`src/rtl/keypad_scanner.sv`:
```
// 4x4 matrix keypad scanner: walks one active-low column at a time, samples
// synchronised rows, and commits a debounced 6-bit key code (0 = no key).
module keypad_scanner #(
  parameter int unsigned SCAN_DIV       = 1000,
  parameter int unsigned DEBOUNCE_SCANS = 4
) (
  input  logic       Clock,
  input  logic       Reset,
  output logic [3:0] Keyp_Col_O,
  input  logic [3:0] Keyp_Row_I,
  output logic [5:0] Key_Value,
  output logic       Key_Valid,
  output logic       Key_Strobe
);

  localparam int unsigned DW = $clog2(SCAN_DIV);
  localparam int unsigned SW = $clog2(DEBOUNCE_SCANS + 1);
  localparam logic [DW-1:0] DWELL_LAST = DW'(SCAN_DIV - 1);
  localparam logic [SW-1:0] STABLE_MAX = SW'(DEBOUNCE_SCANS);

  logic [3:0]    row_meta;
  logic [3:0]    row_sync;
  logic [DW-1:0] dwell;
  logic [1:0]    col_idx;
  logic [1:0]    col_next;
  logic [4:0]    acc;
  logic [4:0]    candidate;
  logic [SW-1:0] stable;
  logic [SW-1:0] stable_inc;

  logic          sample;
  logic          scan_end;
  logic [4:0]    hit;
  logic [4:0]    scan_code;

  assign sample     = (dwell == DWELL_LAST);
  assign scan_end   = sample && (col_idx == 2'd3);
  assign col_next   = col_idx + 2'd1;
  assign stable_inc = stable + SW'(1);

  // Lowest pressed row of the driven column; iterate high-to-low so row 0 wins.
  always_comb begin
    hit = '0;
    for (int unsigned r = 0; r < 4; r++) begin
      if (!row_sync[3 - r]) begin
        hit = 5'({col_idx, 2'(3 - r)}) + 5'd1;
      end
    end
  end

  // Earlier columns already hold the lowest code, so a non-zero acc wins.
  assign scan_code = (acc != '0) ? acc : hit;

  always_ff @(posedge Clock) begin
    if (Reset) begin
      row_meta <= '1;
      row_sync <= '1;
    end else begin
      row_meta <= Keyp_Row_I;
      row_sync <= row_meta;
    end
  end

  always_ff @(posedge Clock) begin
    if (Reset) begin
      dwell      <= '0;
      col_idx    <= '0;
      Keyp_Col_O <= 4'b1110;
      acc        <= '0;
    end else if (sample) begin
      dwell      <= '0;
      col_idx    <= col_next;
      Keyp_Col_O <= ~(4'b0001 << col_next);
      acc        <= (col_idx == 2'd3) ? '0 : scan_code;
    end else begin
      dwell      <= dwell + DW'(1);
    end
  end

  always_ff @(posedge Clock) begin
    if (Reset) begin
      candidate  <= '0;
      stable     <= '0;
      Key_Value  <= '0;
      Key_Valid  <= 1'b0;
      Key_Strobe <= 1'b0;
    end else begin
      Key_Strobe <= 1'b0;
      if (scan_end) begin
        if (scan_code != candidate) begin
          candidate <= scan_code;
          stable    <= SW'(1);
        end else if (stable < STABLE_MAX) begin
          stable <= stable_inc;
          if (stable_inc == STABLE_MAX) begin
            Key_Value  <= {1'b0, candidate};
            Key_Valid  <= (candidate != '0);
            Key_Strobe <= (candidate != '0) && ({1'b0, candidate} != Key_Value);
          end
        end
      end
    end
  end

endmodule

```
`config.mk`:
```
export PLATFORM = asap7
export DESIGN_NAME = keypad_scanner
export DESIGN_NICKNAME = d
export VERILOG_FILES = /design/src/rtl/keypad_scanner.sv
export SDC_FILE = /design/constraint.sdc
export NUM_CORES = 1
export LEC_CHECK = 0
export CORE_MARGIN = 2
export CORE_UTILIZATION = 65
export CORNER = WC
export DETAILED_ROUTE_END_ITERATION = 8
export DONT_BUFFER_PORTS = 1
export GPL_TIMING_DRIVEN = 0
export PLACE_DENSITY_LB_ADDON = 0.1
export SYNTH_ARGS = -nofsm -noshare
export SYNTH_HDL_FRONTEND = slang
export SYNTH_SLANG_ARGS = --single-unit
```
`constraint.sdc`:
```
# times in ps, capacitances in fF
create_clock -name Clock -period 845 [get_ports Clock]
set_clock_uncertainty 15 [all_clocks]
set_input_delay 84.5 -clock Clock [delete_from_list [all_inputs] [get_ports Clock]]
set_output_delay 84.5 -clock Clock [all_outputs]
set_load 5 [all_outputs]
```
==> results of run 1 <==
==> worst paths after layout <==
path | start | to | slack, ps | cells past startpoint
worst min register to register | row_meta[2]$_SDFF_PP1_ | row_sync[2]$_SDFF_PP1_ | 52 | 1
worst min-delay path | Keyp_Row_I[0] | row_meta[0]$_SDFF_PP1_ | 16 | 2
worst max-delay path | acc[3]$_SDFFE_PP0P_ | Key_Value[1]$_SDFFE_PP0P_ | 277 | 10
worst max register to register | acc[3]$_SDFFE_PP0P_ | Key_Value[1]$_SDFFE_PP0P_ | 277 | 10
==> repair_timing <==
action	4_1_cts	5_1_grt
endpoints found under the hold margin	4	0
hold buffers	4	0
setup endpoints to repair	0	0
==> placed cells by master, fill, tap and decap left out, types with 5 or more instances in the layout <==
cell type / n
DFFHQNx1: 44
INVx1: 30
BUFx2: 21
NAND2x1: 20
OR3x1: 16
AO21x1: 15
AND3x1: 14
OA211x2: 12
OR2x2: 9
XOR2x2: 8
AND2x2: 7
BUFx6f: 7
OA21x2: 6
AND4x1: 5
==> layer usage <==
layer	GRT usage (%)	part of all wire, %
M4	3.05	8.9
M7	0	0
M5	1.32	1.7
M3	9.67	48
M2	9.96	41
M6	0	0
==> synthesized netlist by cell type (2+ instances only) <==
master | instances | area [sq um]
NOR2x2 | 2 | 0.292
OR5x1 | 4 | 0.467
OR4x1 | 3 | 0.306
OAI21x1 | 3 | 0.350
NOR2x1 | 3 | 0.262
BUFx3 | 3 | 0.262
AND2x2 | 7 | 0.612
INVx1 | 30 | 1.31
AND3x1 | 14 | 1.22
AND5x2 | 2 | 0.583
OR2x2 | 9 | 0.787
NAND2x1 | 20 | 1.75
OA21x2 | 6 | 0.612
XOR2x2 | 8 | 1.28
AND4x1 | 5 | 0.510
AO21x1 | 15 | 1.31
OR3x1 | 16 | 1.40
BUFx6f | 7 | 1.02
XNOR2x2 | 4 | 0.642
AO31x2 | 2 | 0.467
DFFHQNx1 | 44 | 12.8
BUFx2 | 11 | 0.802
OA211x2 | 12 | 1.40
==> flip-flops by register name, indices dropped and copies added (netlist names) <==
name,flops
col_idx,2
Key_Value,5
stable,3
row_meta,4
Key_Strobe,1
acc,5
Key_Valid,1
row_sync,4
candidate,5
dwell,10
Keyp_Col_O,4
==> kinds of logic after synthesis <==
| family | Yosys count |
|---|---|
| and+or+nand+nor | 90 |
| buffers and inverters | 52 |
| other | 1 |
| DFF | 44 |
| xor gates and xnor gates | 12 |
| AOI/OAI and AO/OA | 40 |
==> cell type report <==
type	count	area [sq um]	share of cell area [%]
inverters	31	1.37	4.03
clock buffers	7	0.642	1.89
well taps	50	1.46	4.29
plain buffers	21	2.08	6.14
repair buffers	4	0.292	0.858
multi-input cells	142	15.3	44.9
flip-flops and latches	44	12.8	37.8
tie cells	1	0.0437	0.129
==> stage by stage <==
stage | util, % | cells | power [uW] | hold WS, ps | instance area, sq um
after floorplan | - | 239 | 56.1 | 52.4 | 31.6
after global placement | 70.8 | 289 | 56.6 | 52.5 | 33.0
after detailed placement | 70.8 | 289 | 56.6 | 52.9 | 33.0
after CTS | 72.8 | 300 | 79.1 | 13.0 | 34.0
after global routing | 72.8 | 300 | 81.0 | 3.89 | 34.0
final | 72.8 | 300 | 78.9 | 16.0 | 34.0
==> critical path, cell delays in order (launching register included) <==
cell and delay, ps:
DFFHQNx1 90, BUFx6f 34, AND5x2 84, AND5x2 74, OR3x1 29, AND3x1 40, AND4x2 55, BUFx6f 36
AO21x1 28, OA211x2 40, BUFx6f 23
==> where the power goes <==
| group | switching [uW] | leakage, uW | total, uW | internal [uW] |
|---|---|---|---|---|
| clock | 14.5 | 0.00990 | 24.1 | 9.54 |
| combinational | 2.55 | 0.350 | 5.32 | 2.42 |
| sequential | 0.611 | 0.120 | 49.5 | 48.8 |
| total | 17.7 | 0.480 | 78.9 | 60.7 |
==> impl_results.md, run 1 <==
* Status: completed
* Syn nets at 245
* Total global-route track usage at 4.93%
* PwrDens at 2320 nW/um^2
* Die width at about 11 um
* Routed WL at 462 um
* Tcrit/Tclk final at 67.2%
* Post-CTS resize count at 0
* # DRC at 0
* Pre-CTS setup slack at 285 ps
* Critical path capture point type: register
* Yosys cell types at 32
* CTS H-tree depth at 2
* Register bit total from synthesis at 44
* Main combinational cell family by area after synthesis: simple AND/OR/NAND/NOR gates
* Vias in the first global route at about 1800
* M2 wire length at 188 um
* Final Critical Period at around 570 ps
* Compound-Gate Fraction of Synth Area at 14.0%
* FMAX at 1760 MHz
* Worst skew pair latency at 81 ps
* CTS root buf: BUFx2
* WL/cell at 1.54 um
* Layout fillers at 264
* CTS Buf Count at 5
* Routability Congestion at 0.508
* Core box area at 46.7 sq um
* First-pass DRT Iterations at 4
* Vias/cell at roughly 6.2
* Io pins at 18
* Die Y at 11.0 um
* Clock sink count at 44
* Largest net degree at the start of global routing at 13
* XOR/XNOR Fraction of Synth Area at 6.09%
* Via count at between 1500 and 2000
* Worst endpoint required time at between 800 and 900 ps
* Synthesized cell area at 31.6 sq um
* M3 WL post-DR at roughly 220 um
* Total Neg Setup Slack at 0 ps
* HP Class: input port to register
* CP Class: register to register
* RSZ-0062 raised after global routing: no
* CP Launch Type: register
* Total die area at 120 sq um
* First-pass GRT wire length at 798 um
* Max Buffers Root-to-Sink at 2
* Setup bufs post-CTS at 0
* Top_reg_cell synth: DFFHQNx1
* Post-synthesis average cell area at about 0.13 sq um
* MaxCap Viol Count at 0
* Final HPWL DP at 350 um
* # diodes at 0
* CTS clk-pin slew, worst paths at 56 ps
* Fin nets at 256
* CTS tree: built
* Slew @ Worst Pin at 95.4 ps
* Synth Instances at 239
* # rows at 25
* Yosys warns at 1
* Peak VDD IR at 0.637 mV
* Initial Util at 67.7%
* Initial DRC Count at 32
* # setup viols final at 0
* Fin worst setup slack at around 280 ps
* I/O Buffers at 0
* Post-route ant nets at 0
* Seq/Total Area, Yosys at 40.6%
* Max-slew headroom at 70.2%
* Post-synthesis adder-cell area fraction at 0%
* Fraction of final layout cells sized beyond drive strength 1 at 34.8%
* Simple-gate share of the synthesized area at between 20% and 30%
* Fraction of registers with async set/reset at 0%
* Arrival time at the worst endpoint at between 600 and 700 ps
* CP Max Fanout at 10
* Fin. max-slew vios at 0
* Grt total ovfl at 0
* Area growth syn-to-layout at 7.57%
* Fin. Hold Viols at 0
* M4 wire length at 41 um
* Static Leak at 0.480 uW
No activity file was read; power rests on OpenSTA's default activity.
==> inputs of run 2 (changes only) <==
- CORE_UTILIZATION: 65 -> 62
- clock period: 845 -> 550 ps (I/O delays scaled with it)
==> run 2 against run 1 <==
  * Routed wire length rose by 6.1%
  * First-iteration DRC count rose by 140%
  * Sequential cell count did not move
  * Non-clock buffer count rose by 14
  * Setup slack got worse by 270 ps
  * Clock power rose by 53%
  * Die area rose by 3.0%
  * Largest power group unchanged
==> impl_results.md, run 2 (same netlist as run 1, synthesis figures left out) <==
* Slew @ Worst Pin at 108 ps (was 95.4 ps)
* M3 WL post-DR at 243 um (was 223 um)
* Reg2reg path depth at 8 (was 10)
* Arrival time at the worst endpoint at 596 ps (was 618 ps)
* Power Total at 122 uW (was 78.9 uW)
* Clock sink count at 44 (unchanged)
* CP Class: register to register (unchanged)
* WL/cell at 1.56 um (was 1.54 um)
* Fin worst setup slack at 7.89 ps (was 277 ps)
* Critical path capture point type: register (unchanged)
* Status: completed (unchanged)
* Largest register by flop count: dwell (unchanged)
* Fin. Hold Viols at 0 (unchanged)
* PwrDens at 3460 nW/um^2 (was 2320 nW/um^2)
* Min-Delay Path Depth at 3 (was 2)
* Io pins at 18 (unchanged)
* Core box area at 47.7 sq um (was 46.7 sq um)
* CTS H-tree depth at 2 (unchanged)
* Initial Util at 66.1% (was 67.7%)
* Total die area at 124 sq um (was 120 sq um)
* # setup viols final at 0 (unchanged)
* Post-route ant nets at 0 (unchanged)
* MaxCap Viol Count at 0 (unchanged)
* # diodes at 0 (unchanged)
* First-pass DRT Iterations at 4 (unchanged)
* Max-slew headroom at 66.3% (was 70.2%)
* CTS tree: built (unchanged)
* Worst r2r dst: stable[1]$_SDFFE_PP0P_ (was Key_Value[1]$_SDFFE_PP0P_)
* Fraction of final layout cells sized beyond drive strength 1 at 38.1% (was 34.8%)
* Largest net degree at the start of global routing at 13 (unchanged)
* Area post-placement at 33.0 sq um (unchanged)
* Routability Congestion at 0.515 (was 0.508)
* Static Leak at 0.502 uW (was 0.480 uW)
* CTS clk-pin slew, worst paths at 60 ps (was 56 ps)
* Max FFs per register at 10 (unchanged)
* Fin. max-slew vios at 0 (unchanged)
* Initial DRC Count at 78 (was 32)
* Routed WL at 490 um (was 462 um)
* Setup crit start: dwell[4]$_SDFF_PP0_ (was acc[3]$_SDFFE_PP0P_)
* Pre-CTS setup slack at -8.43 ps (was 285 ps)
* Total global-route track usage at 4.88% (was 4.93%)
* CP Max Fanout at 7 (was 10)
* CTS Buf Count at 5 (unchanged)
* Die Y at 11.1 um (was 11.0 um)
* FMAX at 1840 MHz (was 1760 MHz)
* Reg2Reg Setup Slack at 8 ps (was 277 ps)
* Peak VDD IR at 0.821 mV (was 0.637 mV)
* # rows at 25 (unchanged)
* Reg-to-Reg Start: dwell[4]$_SDFF_PP0_ (was acc[3]$_SDFFE_PP0P_)
* Tcrit/Tclk final at 98.6% (was 67.2%)
* M4 wire length at 52 um (was 41 um)
* Max Buffers Root-to-Sink at 2 (unchanged)
* Worst skew pair latency at 81 ps (about the same)
* Final instance area at 35.1 sq um (was 34.0 sq um)
* HP Class: input port to register (unchanged)
* Vias/cell at 6.43 (was 6.23)
* Vias in the first global route at 1801 (was 1797)
* First-pass GRT wire length at 790 um (was 798 um)
* Fin nets at 271 (was 256)
* Most common cell after layout, fill and taps aside: DFFHQNx1 (unchanged)
* Hold path endpoint: row_meta[1]$_SDFF_PP1_ (was row_meta[0]$_SDFF_PP1_)
* Worst endpoint required time at 604 ps (was 895 ps)
* M2 wire length at 187 um (was 188 um)
* Die width at 11.1 um (was 11.0 um)
* CP Launch Type: register (unchanged)
* Final HPWL DP at 359 um (was 350 um)
* Hold Crit Start: Keyp_Row_I[1] (was Keyp_Row_I[0])
* Commonest cells after routing, fill and taps aside: DFFHQNx1, BUFx2, INVx1, NAND2x1, OR3x1 (was DFFHQNx1, INVx1, BUFx2, NAND2x1, OR3x1)
* Grt total ovfl at 0 (unchanged)
* CTS root buf: BUFx2 (unchanged)
* Total Neg Setup Slack at 0 ps (unchanged)
* I/O Buffers at 0 (unchanged)
* Area growth syn-to-layout at 11.2% (was 7.57%)
* # DRC at 0 (unchanged)
* Final Critical Period at 542 ps (was 568 ps)
* Via count at 2024 (was 1868)
run 2: repair_timing:
action	CTS	global route
setup buffers	5	5
hold endpoints to repair	5	0
resized for setup	0	0
endpoints found under the setup margin	8	7
pin swaps	2	0
hold buffers	9	0
gates cloned	0	1
run 2: metrics by stage:
step	hold slack, ps	instances	utilization (%)
after floorplan	52.4	239	-
after global placement	52.5	289	69.2
after detailed placement	52.7	289	69.2
after CTS	10.2	310	72.7
after global routing	3.04	315	73.5
final	12.9	315	73.5
run 2: routing by layer:
metal | global-route usage (%) | share of wire, % | vias up
M1 | - | - | 843
M2 | 10.1 | 38 | 1090
M3 | 9.62 | 50 | 80
M4 | 2.69 | 11 | 11
M5 | 1.27 | 1.4 | 0
M6 | 0 | 0 | 0
M7 | 0 | 0 | -
run 2: area by class of cell:
class	instances	area [sq um]
flip-flops and latches	44	12.8
tie cells	1	0.0437
clock buffers	7	0.642
inverters	31	1.37
repair buffers	19	1.39
plain buffers	20	2.01
well taps	50	1.46
multi-input cells	143	15.4
fillers	260	12.6
run 2: critical path: stages (launching register included):
cell and delay (ps):
DFFHQNx1 108, NAND2x1 19, OR3x1 50, OR5x1 80, OR3x1 83, OR3x1 58, XOR2x2 50, OA211x2 37
BUFx2 26
run 2: where the power goes:
| group | internal, uW | leakage (uW) | total [uW] | switching, uW |
|---|---|---|---|---|
| Clock | 14.7 | 0.00990 | 36.8 | 22.2 |
| Combinational | 4.32 | 0.372 | 8.99 | 4.29 |
| Sequential | 74.9 | 0.120 | 75.8 | 0.746 |
| Total | 93.9 | 0.502 | 122 | 27.2 |
run 2: worst max-delay path by stage:
stage / to / slack, ps / cells after the start
5_1_grt: stable[1]$_SDFFE_PP0P_ / -2 / 8
6_report: stable[1]$_SDFFE_PP0P_ / 8 / 8
4_1_cts: stable[1]$_SDFFE_PP0P_ / 3 / 9
3_5_place_dp: Key_Value[1]$_SDFFE_PP0P_ / -8 / 10
3_3_place_gp: Key_Value[1]$_SDFFE_PP0P_ / -7 / 10
2_1_floorplan: Key_Value[3]$_SDFFE_PP0P_ / 10 / 10
==> inputs of run 3 (changes only) <==
- BUFFER_PORTS_ARGS: unset -> -buffer_cell BUFx2_ASAP7_75t_R
- CORE_UTILIZATION: 62 -> 60
- DONT_BUFFER_PORTS: 1 -> unset
==> run 3 against run 2 <==
  * Core utilization up 0.76 points
  * Die area rose by 2.1%
  * Cell count increased by 7.9%
  * Via count increased by 0.49%
  * Power rose by 11%
  * First-iteration DRC count decreased by 38%
  * Design area grew 6.7%
  * Largest power group unchanged
==> impl_results.md, run 3 (same netlist as run 1, synthesis figures left out) <==
* Status: completed (unchanged)
* Total die area at 127 sq um (was 124 sq um)
* Fin. Hold Viols at 0 (unchanged)
* # setup viols final at 0 (unchanged)
* Crit-path cells: BUFx6f, AND5x2, AND5x2, OR3x1, AND3x1, AND4x2, BUFx6f, AO21x1, OA211x2, BUFx6f (was NAND2x1, OR3x1, OR5x1, OR3x1, OR3x1, XOR2x2, OA211x2, BUFx2)
* Routing usage on M4 at 2.57% (was 2.69%)
* Max-slew headroom at 73.0% (was 66.3%)
* Worst skew pair latency at 84 ps (was 81 ps)
* Min-Delay Path Depth at 3 (unchanged)
* Most Frequent Cell on Critical Path: BUFx6f (was OR3x1)
* CP Class: register to register (unchanged)
* Register share of total power at 55.9% (was 62.3%)
* Die width at 11.3 um (was 11.1 um)
* Via count at 2034 (was 2024)
* PwrDens at 3620 nW/um^2 (was 3460 nW/um^2)
* Tcrit/Tclk final at 97.2% (was 98.6%)
* Critical path's top delay family: simple AND/OR/NAND/NOR gates (unchanged)
* Largest register by flop count: dwell (unchanged)
* Area post-placement at 34.2 sq um (was 33.0 sq um)
* First-pass GRT wire length at 836 um (was 790 um)
* Worst r2r dst: Key_Value[3]$_SDFFE_PP0P_ (was stable[1]$_SDFFE_PP0P_)
* Clock sink count at 44 (unchanged)
* GR Util M3 at 10.7% (was 9.62%)
* WL/cell at 1.51 um (was 1.56 um)
* Vias/cell at 5.98 (was 6.43)
* Initial Util at 62.6% (was 66.1%)
* # diodes at 0 (unchanged)
* Power Total at 136 uW (was 122 uW)
* HP Class: input port to register (unchanged)
* Static Leak at 0.556 uW (was 0.502 uW)
* Routed WL at 514 um (was 490 um)
* First-pass DRT Iterations at 4 (unchanged)
* Hold Crit Start: Reset (was Keyp_Row_I[1])
* Layout fillers at 271 (was 260)
* Final HPWL DP at 372 um (was 359 um)
* Total global-route track usage at 5.05% (was 4.88%)
* Commonest cells after routing, fill and taps aside: BUFx2, DFFHQNx1, INVx1, NAND2x1, OR3x1 (was DFFHQNx1, BUFx2, INVx1, NAND2x1, OR3x1)
* Placed insts at 306 (was 289)
* Reg-to-Reg Start: acc[3]$_SDFFE_PP0P_ (was dwell[4]$_SDFF_PP0_)
* Buf/Inv on CP at 3 (was 1)
* Fin. max-slew vios at 0 (unchanged)
* CTS root buf: BUFx2 (unchanged)
* Slew @ Worst Pin at 86.5 ps (was 108 ps)
* Max Buffers Root-to-Sink at 2 (unchanged)
* Initial DRC Count at 48 (was 78)
* Fraction of final layout cells sized beyond drive strength 1 at 43.4% (was 38.1%)
* Vias in the first global route at 1912 (was 1801)
* Critical path capture point type: register (unchanged)
* Clock network power share at 36.3% (was 30.3%)
* CP Max Fanout at 5 (was 7)
* Reg2Reg Setup Slack at 15 ps (was 8 ps)
* Peak VDD IR at 1.57 mV (was 0.821 mV)
* CP Launch Type: register (unchanged)
* Psw at 29.2 uW (was 27.2 uW)
* Most common cell after layout, fill and taps aside: BUFx2 (was DFFHQNx1)
* Final instance area at 37.5 sq um (was 35.1 sq um)
* Max incr delay on CP at 90 ps (was 108 ps)
* Arrival time at the worst endpoint at 590 ps (was 596 ps)
* CTS Buf Count at 5 (unchanged)
* Hold path endpoint: stable[2]$_SDFFE_PP0P_ (was row_meta[1]$_SDFF_PP1_)
* Post-route ant nets at 0 (unchanged)
* Critical path's slowest cell: DFFHQNx1 (unchanged)
* RSZ-0062 raised after global routing: no
* FMAX at 1870 MHz (was 1840 MHz)
* Io pins at 18 (unchanged)
* MaxCap Viol Count at 0 (unchanged)
* Busiest grt layer: M3 (was M2)
* Area growth syn-to-layout at 18.6% (was 11.2%)
* Routability Congestion at 0.535 (was 0.515)
* Comb pwr share at 7.8% (was 7.4%)
* Reg2reg path depth at 10 (was 8)
* CTS H-tree depth at 2 (unchanged)
* Pint at 106 uW (was 93.9 uW)
* Max FFs per register at 10 (unchanged)
* # DRC at 0 (unchanged)
* Sw Share at 21.5% (was 22.4%)
* Fin nets at 293 (was 271)
* I/O Buffers at 15 (was 0)
* CTS clk-pin slew, worst paths at 65 ps (was 60 ps)
* CTS tree: built (unchanged)
* Grt total ovfl at 0 (unchanged)
* Die Y at 11.3 um (was 11.1 um)
* Largest net degree at the start of global routing at 14 (was 13)
* Layout Utilization at 74.3% (was 73.5%)
* Post-Layout Cell Count at 340 (was 315)
* Final Critical Period at 535 ps (was 542 ps)
* Core box area at 50.4 sq um (was 47.7 sq um)
* Worst endpoint required time at 605 ps (was 604 ps)
* # rows at 26 (was 25)
* GRT M2 Usage at 9.96% (was 10.1%)
[run 3: repair_timing]
| item | 4_1_cts | 5_1_grt |
|---|---|---|
| resized for setup | 0 | 5 |
| pin swaps | 1 | 3 |
| setup buffers | 6 | 10 |
| cloned | 1 | 1 |
| hold endpoints to repair | 8 | 3 |
| setup endpoints to repair | 8 | 7 |
| hold buffers | 5 | 3 |
[run 3: layout make-up]
cell class	instances	area, sq um	share of cell area [%]
flip-flops and latches	44	12.8	34.3
clock buffers	8	0.991	2.65
repair buffers	40	3.11	8.29
inverters	31	1.37	3.66
multi-input cells	143	15.5	41.4
plain buffers	21	2.10	5.61
well taps	52	1.52	4.05
tie cells	1	0.0437	0.117
[run 3: worst max-delay path by stage]
stage,from,to,slack (ps),depth (start not counted)
after floorplan,acc[3]$_SDFFE_PP0P_,Key_Value[3]$_SDFFE_PP0P_,10,10
after global placement,acc[3]$_SDFFE_PP0P_,Key_Value[1]$_SDFFE_PP0P_,-7,10
after detailed placement,acc[3]$_SDFFE_PP0P_,Key_Value[0]$_SDFFE_PP0P_,-10,10
after CTS,dwell[2]$_SDFF_PP0_,stable[1]$_SDFFE_PP0P_,5,8
after global routing,acc[3]$_SDFFE_PP0P_,Key_Value[1]$_SDFFE_PP0P_,3,11
final,acc[3]$_SDFFE_PP0P_,Key_Value[3]$_SDFFE_PP0P_,15,10
[run 3: power by group through the flow]
stage                     Combinational [uW]  Sequential, uW  Clock [uW]
after floorplan                         6.88            79.1           0
after global placement                  7.89            79.2           0
after detailed placement                7.96            79.2           0
after CTS                               8.96            75.9        49.5
after global routing                    11.1            75.9        51.9
final                                   10.6            75.8        49.2
[run 3: routing by layer]
metal / share of wire [%] / wire, um
M7: 0 / 0
M6: 0 / 0
M5: 1.9 / 10
M4: 7.8 / 40
M3: 52 / 266
M2: 38 / 196
[run 3: worst min-delay path, cell delays in order]
cell,delay [ps]
BUFx2,19
BUFx2,41
AOI211x1,22
[run 3: per-stage QoR]
step | setup TNS, ps | hold slack [ps] | worst slack [ps]
floorplan | 0 | 52.4 | 9.54
global placement | -36.4 | 52.4 | -6.78
detailed placement | -53.3 | 52.8 | -9.84
CTS | 0 | 5.96 | 4.94
global route | 0 | 0.0847 | 2.73
finish | 0 | 8.98 | 15.4
